**src/rtl/instr_fetch_unit.sv**
```systemverilog
// -----------------------------------------------------------------------------
// instr_fetch_unit
//   RV32I fetch front end. It owns the fetch PC, runs a single-outstanding
//   request/response handshake with instruction memory, and buffers returned
//   words in an in-order prefetch queue of QDEPTH entries. The queue head is
//   presented to decode as {instruction, PC, PC+4}. A retired instruction
//   with pc_sel set redirects fetch to the ALU target.
//
//   Optional feature macro: IFU_PERF_COUNTERS_EN (adds performance counters).
//
// Ports:
//   i_clk, i_rst_n     clock, asynchronous active-low reset
//   o_imem_req/addr    fetch request and address
//   i_imem_ready       memory accepts the request this cycle
//   i_imem_rvalid/data response valid and instruction word
//   o_instr/o_pc       queue head instruction and its PC (NOP when empty)
//   o_pc_four          o_pc + 4
//   o_instr_vld        queue non-empty
//   i_instr_ack        consumer retires the head instruction
//   i_pc_sel           redirect request, qualified by ack and valid
//   i_alu_data         redirect target
//   o_perf_*           (IFU_PERF_COUNTERS_EN only) fetched/killed/stall counts
// -----------------------------------------------------------------------------
module instr_fetch_unit #(
   parameter logic [31:0] RESET_PC = 32'h0000_0000,
   parameter int unsigned QDEPTH   = 2
) (
   input  logic        i_clk,
   input  logic        i_rst_n,
   output logic        o_imem_req,
   output logic [31:0] o_imem_addr,
   input  logic        i_imem_ready,
   input  logic        i_imem_rvalid,
   input  logic [31:0] i_imem_rdata,
   output logic [31:0] o_instr,
   output logic [31:0] o_pc,
   output logic [31:0] o_pc_four,
   output logic        o_instr_vld,
   input  logic        i_instr_ack,
   input  logic        i_pc_sel,
   input  logic [31:0] i_alu_data
`ifdef IFU_PERF_COUNTERS_EN
   ,
   output logic [31:0] o_perf_fetched,
   output logic [31:0] o_perf_killed,
   output logic [31:0] o_perf_stall
`endif
);

   localparam int unsigned PW      = (QDEPTH > 1) ? $clog2(QDEPTH) : 1;
   localparam logic [PW:0]   DEPTH   = (PW+1)'(QDEPTH);
   localparam logic [PW-1:0] PTR_ONE = PW'(1);
   localparam logic [PW:0]   CNT_ONE = (PW+1)'(1);
   localparam logic [31:0]   NOP     = 32'h0000_0013;

   localparam logic [1:0] S_IDLE = 2'd0;
   localparam logic [1:0] S_REQ  = 2'd1;
   localparam logic [1:0] S_WAIT = 2'd2;

   logic [1:0]    state_q, state_d;
   logic [31:0]   pc_q, pc_d;
   logic [31:0]   req_pc_q;
   logic          out_q, out_d;
   logic          kill_q, kill_d;
   logic [PW-1:0] rd_q, rd_d, wr_q, wr_d;
   logic [PW:0]   cnt_q, cnt_d;

   logic [31:0]   instr_mem_q [QDEPTH];
   logic [31:0]   pc_mem_q    [QDEPTH];

   logic vld, redirect, pop, accept, resp, push, credit;

   assign vld      = (cnt_q != '0);
   assign redirect = i_instr_ack & i_pc_sel & vld;
   assign pop      = vld & i_instr_ack;
   assign resp     = i_imem_rvalid & out_q;
   // A response that meets a pending kill or a same-cycle redirect is stale.
   assign push     = resp & ~kill_q & ~redirect;
   assign credit   = ({1'b0, cnt_q} + {{(PW+1){1'b0}}, out_q}) < {1'b0, DEPTH};

   // Request is withdrawn combinationally in a redirect cycle, and held low
   // while reset is asserted even though the FSM already sits in REQ.
   assign o_imem_req  = i_rst_n & (state_q == S_REQ) & ~redirect;
   assign o_imem_addr = pc_q;
   assign accept      = o_imem_req & i_imem_ready;

   assign o_instr_vld = vld;
   assign o_instr     = vld ? instr_mem_q[rd_q] : NOP;
   assign o_pc        = vld ? pc_mem_q[rd_q]    : pc_q;
   assign o_pc_four   = o_pc + 32'd4;

   always_comb begin
      state_d = state_q;
      pc_d    = pc_q;
      out_d   = out_q;
      kill_d  = kill_q;
      rd_d    = rd_q;
      wr_d    = wr_q;
      cnt_d   = cnt_q;

      if (pop)  rd_d = rd_q + PTR_ONE;
      if (push) wr_d = wr_q + PTR_ONE;
      if (push & ~pop)      cnt_d = cnt_q + CNT_ONE;
      else if (pop & ~push) cnt_d = cnt_q - CNT_ONE;

      if (resp) begin
         out_d  = 1'b0;
         kill_d = 1'b0;
      end
      if (accept) begin
         out_d = 1'b1;
         pc_d  = pc_q + 32'd4;
      end

      case (state_q)
         S_IDLE:  if (credit) state_d = S_REQ;
         S_REQ:   if (accept) state_d = S_WAIT;
         S_WAIT:  if (resp)   state_d = (cnt_d < DEPTH) ? S_REQ : S_IDLE;
         default: state_d = S_IDLE;
      endcase

      // Redirect overrides everything above: flush, retarget, and remember
      // whether a stale response is still in flight.
      if (redirect) begin
         cnt_d   = '0;
         rd_d    = '0;
         wr_d    = '0;
         pc_d    = i_alu_data & 32'hFFFF_FFFE;
         kill_d  = out_q & ~resp;
         state_d = out_d ? S_WAIT : S_REQ;
      end
   end

   always_ff @(posedge i_clk or negedge i_rst_n) begin
      if (!i_rst_n) begin
         state_q  <= S_REQ;
         pc_q     <= RESET_PC;
         req_pc_q <= RESET_PC;
         out_q    <= 1'b0;
         kill_q   <= 1'b0;
         rd_q     <= '0;
         wr_q     <= '0;
         cnt_q    <= '0;
      end else begin
         state_q <= state_d;
         pc_q    <= pc_d;
         out_q   <= out_d;
         kill_q  <= kill_d;
         rd_q    <= rd_d;
         wr_q    <= wr_d;
         cnt_q   <= cnt_d;
         if (accept) req_pc_q <= pc_q;
      end
   end

   always_ff @(posedge i_clk) begin
      if (push) begin
         instr_mem_q[wr_q] <= i_imem_rdata;
         pc_mem_q[wr_q]    <= req_pc_q;
      end
   end

   always_ff @(posedge i_clk) begin
      if (i_rst_n) assert (!(push && !pop && cnt_q == DEPTH));
   end

`ifdef IFU_PERF_COUNTERS_EN
   logic        drop;
   logic [31:0] killed_inc;
   logic [31:0] fetched_q, killed_q, stall_q;

   assign drop = resp & (kill_q | redirect);

   // Flushed words exclude the head, which retires rather than being killed.
   always_comb begin
      killed_inc = '0;
      if (redirect) killed_inc = 32'(cnt_q) - 32'd1;
      if (drop)     killed_inc = killed_inc + 32'd1;
   end

   always_ff @(posedge i_clk or negedge i_rst_n) begin
      if (!i_rst_n) begin
         fetched_q <= '0;
         killed_q  <= '0;
         stall_q   <= '0;
      end else begin
         if (push) fetched_q <= fetched_q + 32'd1;
         killed_q <= killed_q + killed_inc;
         if (!vld) stall_q <= stall_q + 32'd1;
      end
   end

   assign o_perf_fetched = fetched_q;
   assign o_perf_killed  = killed_q;
   assign o_perf_stall   = stall_q;
`endif

endmodule

```
**config.mk**
```make
export PLATFORM = asap7
export DESIGN_NAME = instr_fetch_unit
export DESIGN_NICKNAME = d
export VERILOG_FILES = /design/src/rtl/instr_fetch_unit.sv
export SDC_FILE = /design/constraint.sdc
export NUM_CORES = 1
export LEC_CHECK = 0
export CAP_MARGIN = 10
export CORE_MARGIN = 1.5
export CORE_UTILIZATION = 35
export CORNER = TC
export DETAILED_ROUTE_END_ITERATION = 8
export DONT_BUFFER_PORTS = 1
export HOLD_SLACK_MARGIN = 2.0
export MAX_ROUTING_LAYER = M5
export PLACE_DENSITY = 0.57
export REMOVE_ABC_BUFFERS = 1
export SYNTH_ARGS = -nofsm -noshare
export SYNTH_HDL_FRONTEND = slang
export SYNTH_SLANG_ARGS = --single-unit
```
**constraint.sdc**
```tcl
# times in ps, capacitances in fF
create_clock -name i_clk -period 485 [get_ports i_clk]
set_input_delay 72.75 -clock i_clk [delete_from_list [all_inputs] [get_ports i_clk]]
set_output_delay 72.75 -clock i_clk [all_outputs]
set_load 0.5 [all_outputs]
```
# Word level (Yosys, flattened, before mapping)
# Memories as Yosys holds them, arrays and structs flattened.
# Index checks and enable logic that the tools add are counted.
[totals] inputBits=70 ff_bits=72 latchBits=0 mem_bits_ro=0 mem_bits_rw=128 word_cells=72 output_inout_bits=130 memories=2
[mem_list] name="instr_mem_q" words=2 width=32 rd=1 rd_ports_with_merged_regs=0 write_ports=1 line="68" text="logic [31:0] instr_mem_q [QDEPTH];"
[mem_list] name="pc_mem_q" words=2 width=32 rd=1 rd_ports_with_merged_regs=0 write_ports=1 line="69" text="logic [31:0] pc_mem_q [QDEPTH];"
[op_classes] shifts=0 mul=0 order_cmp=2 div=0 n_eq_ne=5 addsub=7 n_bitwise=17 mux=24 reduce_logical=7
[ops] op="$mux W32" n=4
[ops] op="$add A32 B3 Y32 const B" n=2
[ops] op="$mux W2" n=8
[ops] op="$and A1 B1 Y1" n=12
[ops] op="$mux W1" n=11
[ops] op="$reduce_bool A2 Y1" n=5
[ops] op="$ne A3 B3 Y1 const B" n=3
[ops] op="$pmux W2 S3" n=1
[ops] op="$not A1 Y1" n=5
[ops] op="$add A2 B1 Y3" n=1
[ops] op="$lt A3 B2 Y1 const B" n=1
[ops] op="$reduce_and A3 Y1" n=1
[ops] op="$add A1 B1 Y1 const B" n=2
[ops] op="$add A2 B1 Y2 const B" n=1
[ops] op="$eq A2 B1 Y1 const B" n=1
[ops] op="$eq A2 B2 Y1 const B" n=1
[ops] op="$logic_not A2 Y1" n=1
[ops] op="$lt A2 B2 Y1 const B" n=1
[ops] op="$sub A2 B1 Y2 const B" n=1

# Depth between registers and ports, before layout
[logic_depth] depth_word=13 ltp_mapped=11 mapped_depth_nobuf=8

# Least setup slack after synthesis
# Ideal clock, no wire load.
[synth_timing] kind="register to output" startpoint="register rd_q" endpoint="output port o_pc_four[31]" t_arrival_ps=348.1 slack_ps=64.2 t_required_ps=412.2 path_buffers=4 path_stages_with_launch=12 path_cell_list="DFFASRHQNx1 -> BUFx12f -> BUFx12f -> AND2x2 -> AO221x1 -> AOI22x1 -> AND3x1 -> BUFx6f -> AND3x1 -> BUFx4f -> AND5x2 -> XOR2x1"
[synth_between] elab_chain_len=3
[synth_rtl] element="start, declared" line="65" text="logic [PW-1:0] rd_q, rd_d, wr_q, wr_d;"
[synth_rtl] element="start signal, assigned" line="149" text="rd_q <= rd_d;"
[synth_rtl] element="$mem_v2 Z2 W32"
[synth_rtl] element="$mux W32" line="89" text="assign o_pc = vld ? pc_mem_q[rd_q] : pc_q;"
[synth_rtl] element="$add A32 B3 Y32" line="90" text="assign o_pc_four = o_pc + 32'd4;"
[synth_rtl] element="end, declared" line="37" text="output logic [31:0] o_pc_four,"
# No other way between the ends.

# Worst setup path in the final report
[layout_timing] startpoint="register rd_q" endpoint="output port o_pc_four[24]"
# The elaborated chain is that of the path after synthesis.

==> results.md <==
- Outcome: finished with violations
- Failing checks: setup timing
- Core area: approximately 420 um^2
- Critical Path RT: between 400 and 500 ps
- Finished Layout Cells: 1464
- Routed vias/inst: ~7.4
- Overflow after GRT: 0
- Overall Power: roughly 2.7 mW
- Commonest non-fill, non-tap cell in the layout: AO21x1
- CP Class: reg2out
- Fin crit share: 108%
- H-Tree Depth: 4
- Post-DR wirelength/cell: approximately 2.7 um
- Placed Cells incl. Taps: about 1300
- Detailed placement HPWL: between 2 and 3 mm
- Filler Cells Inserted: approximately 2100
- Final hold vios: 0
- Top-area cell type share of the netlist area: roughly 25%
- N_diodes: 0
- Total Wirelength: a little under 4 mm
- #FFs+latches synth: 196
- Fmax achieved: approximately 1900 MHz
- Post-synth top area cell: DFFHQNx1
- CP Launch Type: flip-flop
- Insertion delay of the later-clocked pin in the worst-skew pair: 95 ps
- Final setup margin: -38.6 ps
- Crit. End Element: output port
- Final setup violation count: 21
- CP arrival: ~450 ps
- Clk root buf: BUFx4
- Most frequent cells in the layout: AO21x1, NAND2x1, DFFHQNx1, BUFx2, INVx1
- Clock tree from TritonCTS: built
- Sequential area share after synthesis: around 43%
- Crit-path max FO: 6
- Sink Count: around 200
- Final Slew Violations: 0
- Post-route ant nets: 0
- Slew margin rel.: about a third
- Synth unique cells: 40
- Largest net degree at the start of global routing: 71
- First-pass GRT wire length: 5.76 mm
- Layout area overhead: 15.0%
- Worst vdd ir: 4360 uV
- Ys Warns: 1
- Tmin final: about 520 ps
- Worst Skew: between 10 and 15 ps
- Initial DRC count: approximately 220
- Starting Density: between 30% and 40%
- Vias in the first global route: between 9000 and 10000
- Layout Nets: 1371
- Pwr/cell area: around 16000 nW/um^2
- Height of the die: 23.5 um
- PortBufs: 0
- Type of the worst min-delay path: in2reg
- Via count: ~11000
- Post-Syn Area per Cell: 0.132 um^2
- First-pass iteration count of the detailed router: 4
- Maxcap violations: 0
- Proportion of layout cells with a drive suffix above 1: between 30% and 40%
- DRC violations left: 0
- Gpl congestion: ~0.57
- Clock buffer depth: 2
- Dominant cells by area after synthesis: DFFHQNx1, DFFASRHQNx1, AO21x1, NAND2x1, AND2x2
- Netlist Area Pre-Place: ~150 um^2
- Ports: 200
- Clk slew on worst S/H paths: 19 ps
- CTS Buf Count: 17
- Row count: 75
- GRT Total Usage: ~11%
- Die W: roughly 24 um
- RSZ-0062 raised after global routing: true
- Leak: 138 nW
- Post-Synthesis Cells: 1121
- Measured slew at the worst slew-check pin: approximately 220 ps
- Die ar.: 554 um^2
==> path summary, 6_finish.rpt <==
kind | from | to | slack, ps | cells after the start
setup / recovery | rd_q | o_pc_four[24] | -39 | 9
hold / removal | i_imem_rvalid | out_q | 12 | 3
setup reg to reg | cnt_q[0] | o_imem_addr[14] | 57 | 10
hold reg to reg | pc_mem_q[0][6] | pc_mem_q[0][6] | 51 | 1
max in group asynchronous | i_rst_n | state_q[0] | 382 | 3
min in group asynchronous | i_rst_n | req_pc_q[29] | 16 | 3
==> power by group <==
group	switching, mW	leakage, nW	total (mW)	internal [mW]
Combinational	0.637	90.6	1.32	0.687
Clock	0.192	6.85	0.362	0.170
Sequential	0.172	40.7	1.04	0.873
==> layout make-up <==
cell class | instances | area, um^2 | area share, %
tie cells | 73 | 3.19 | 1.88
clock inverters | 13 | 1.63 | 0.961
clock buffers | 19 | 3.65 | 2.15
multi-input cells | 722 | 72.8 | 42.9
flip-flops and latches | 196 | 63.3 | 37.2
inverters | 104 | 4.62 | 2.72
well taps | 150 | 4.37 | 2.57
repair buffers | 187 | 16.3 | 9.60
==> kinds of logic (layout without fill, tap and decap cells) <==
| group | Yosys count | count (layout) | share of synthesized area [%] |
|---|---|---|---|
| xor+xnor | 28 | 28 | 3.09 |
| other cells | 2 | 73 | 0.0592 |
| flops | 196 | 196 | 42.8 |
| simple gates | 351 | 351 | 21.3 |
| buf+inv | 201 | 323 | 8.57 |
| compound gates | 343 | 343 | 24.1 |
==> critical path, stage by stage, from the launching register on <==
cell         delay (ps)
DFFASRHQNx1          66
BUFx3                31
BUFx6f               23
AND2x4               20
AO221x1              37
AOI22x1              22
AND3x4               36
AND4x2               53
AND4x1               42
XOR2x1               24
==> stage by stage <==
stage	setup WS, ps	hold WS (ps)	utilization [%]	instance area (um^2)	TNS (ps)
floorplan	-315	46.1	-	143	-26401
global placement	21.1	51.1	36.5	151	0
detailed placement	17.5	51.6	36.5	151	0
CTS	-45.8	2.46	40.7	169	-652
global route	-59.0	2.09	40.9	170	-939
finish	-38.6	12.1	40.9	170	-466
==> cell usage after synthesis (all sizes together) <==
library cell	count
NAND3	2
AO32	23
AND2	102
AND4	13
AND3	20
OA211	55
AO21	142
BUF	97
AO222	1
AND5	2
DFFASRHQN	70
OA21	53
TIEHI	1
TIELO	1
NAND2	129
DFFHQN	126
XOR2	18
OAI22	1
AOI21	50
INV	104
OAI21	2
NOR2	50
OR4	7
AO221	12
OR5	2
OR2	8
XNOR2	10
AOI22	4
OR3	16
==> state kept, by name, indices dropped and copies added, names as in the netlist <==
register	cells
cnt_q	2
rd_q	1
req_pc_q	31
instr_mem_q	64
wr_q	1
state_q	2
kill_q	1
pc_mem_q	62
out_q	1
o_imem_addr	31
==> per-layer routing <==
layer	vias up	wire (um)	track usage (%)	share of wire, %
M7	-	0	-	0
M2	6069	1540	18.9	40
M4	133	405	3.62	10
M1	4018	-	-	-
M6	0	0	-	0
M3	596	1790	16.1	46
M5	0	159	2.84	4.1
==> repair_timing <==
item                                    4_1_cts  5_1_grt
hold buffers                                108        6
pin swaps                                    20       14
setup buffers                                24        4
endpoints found under the setup margin       24       40
cloned                                        4        0
endpoints found under the hold margin       170       25
Power figures use the tool's default switching activity.
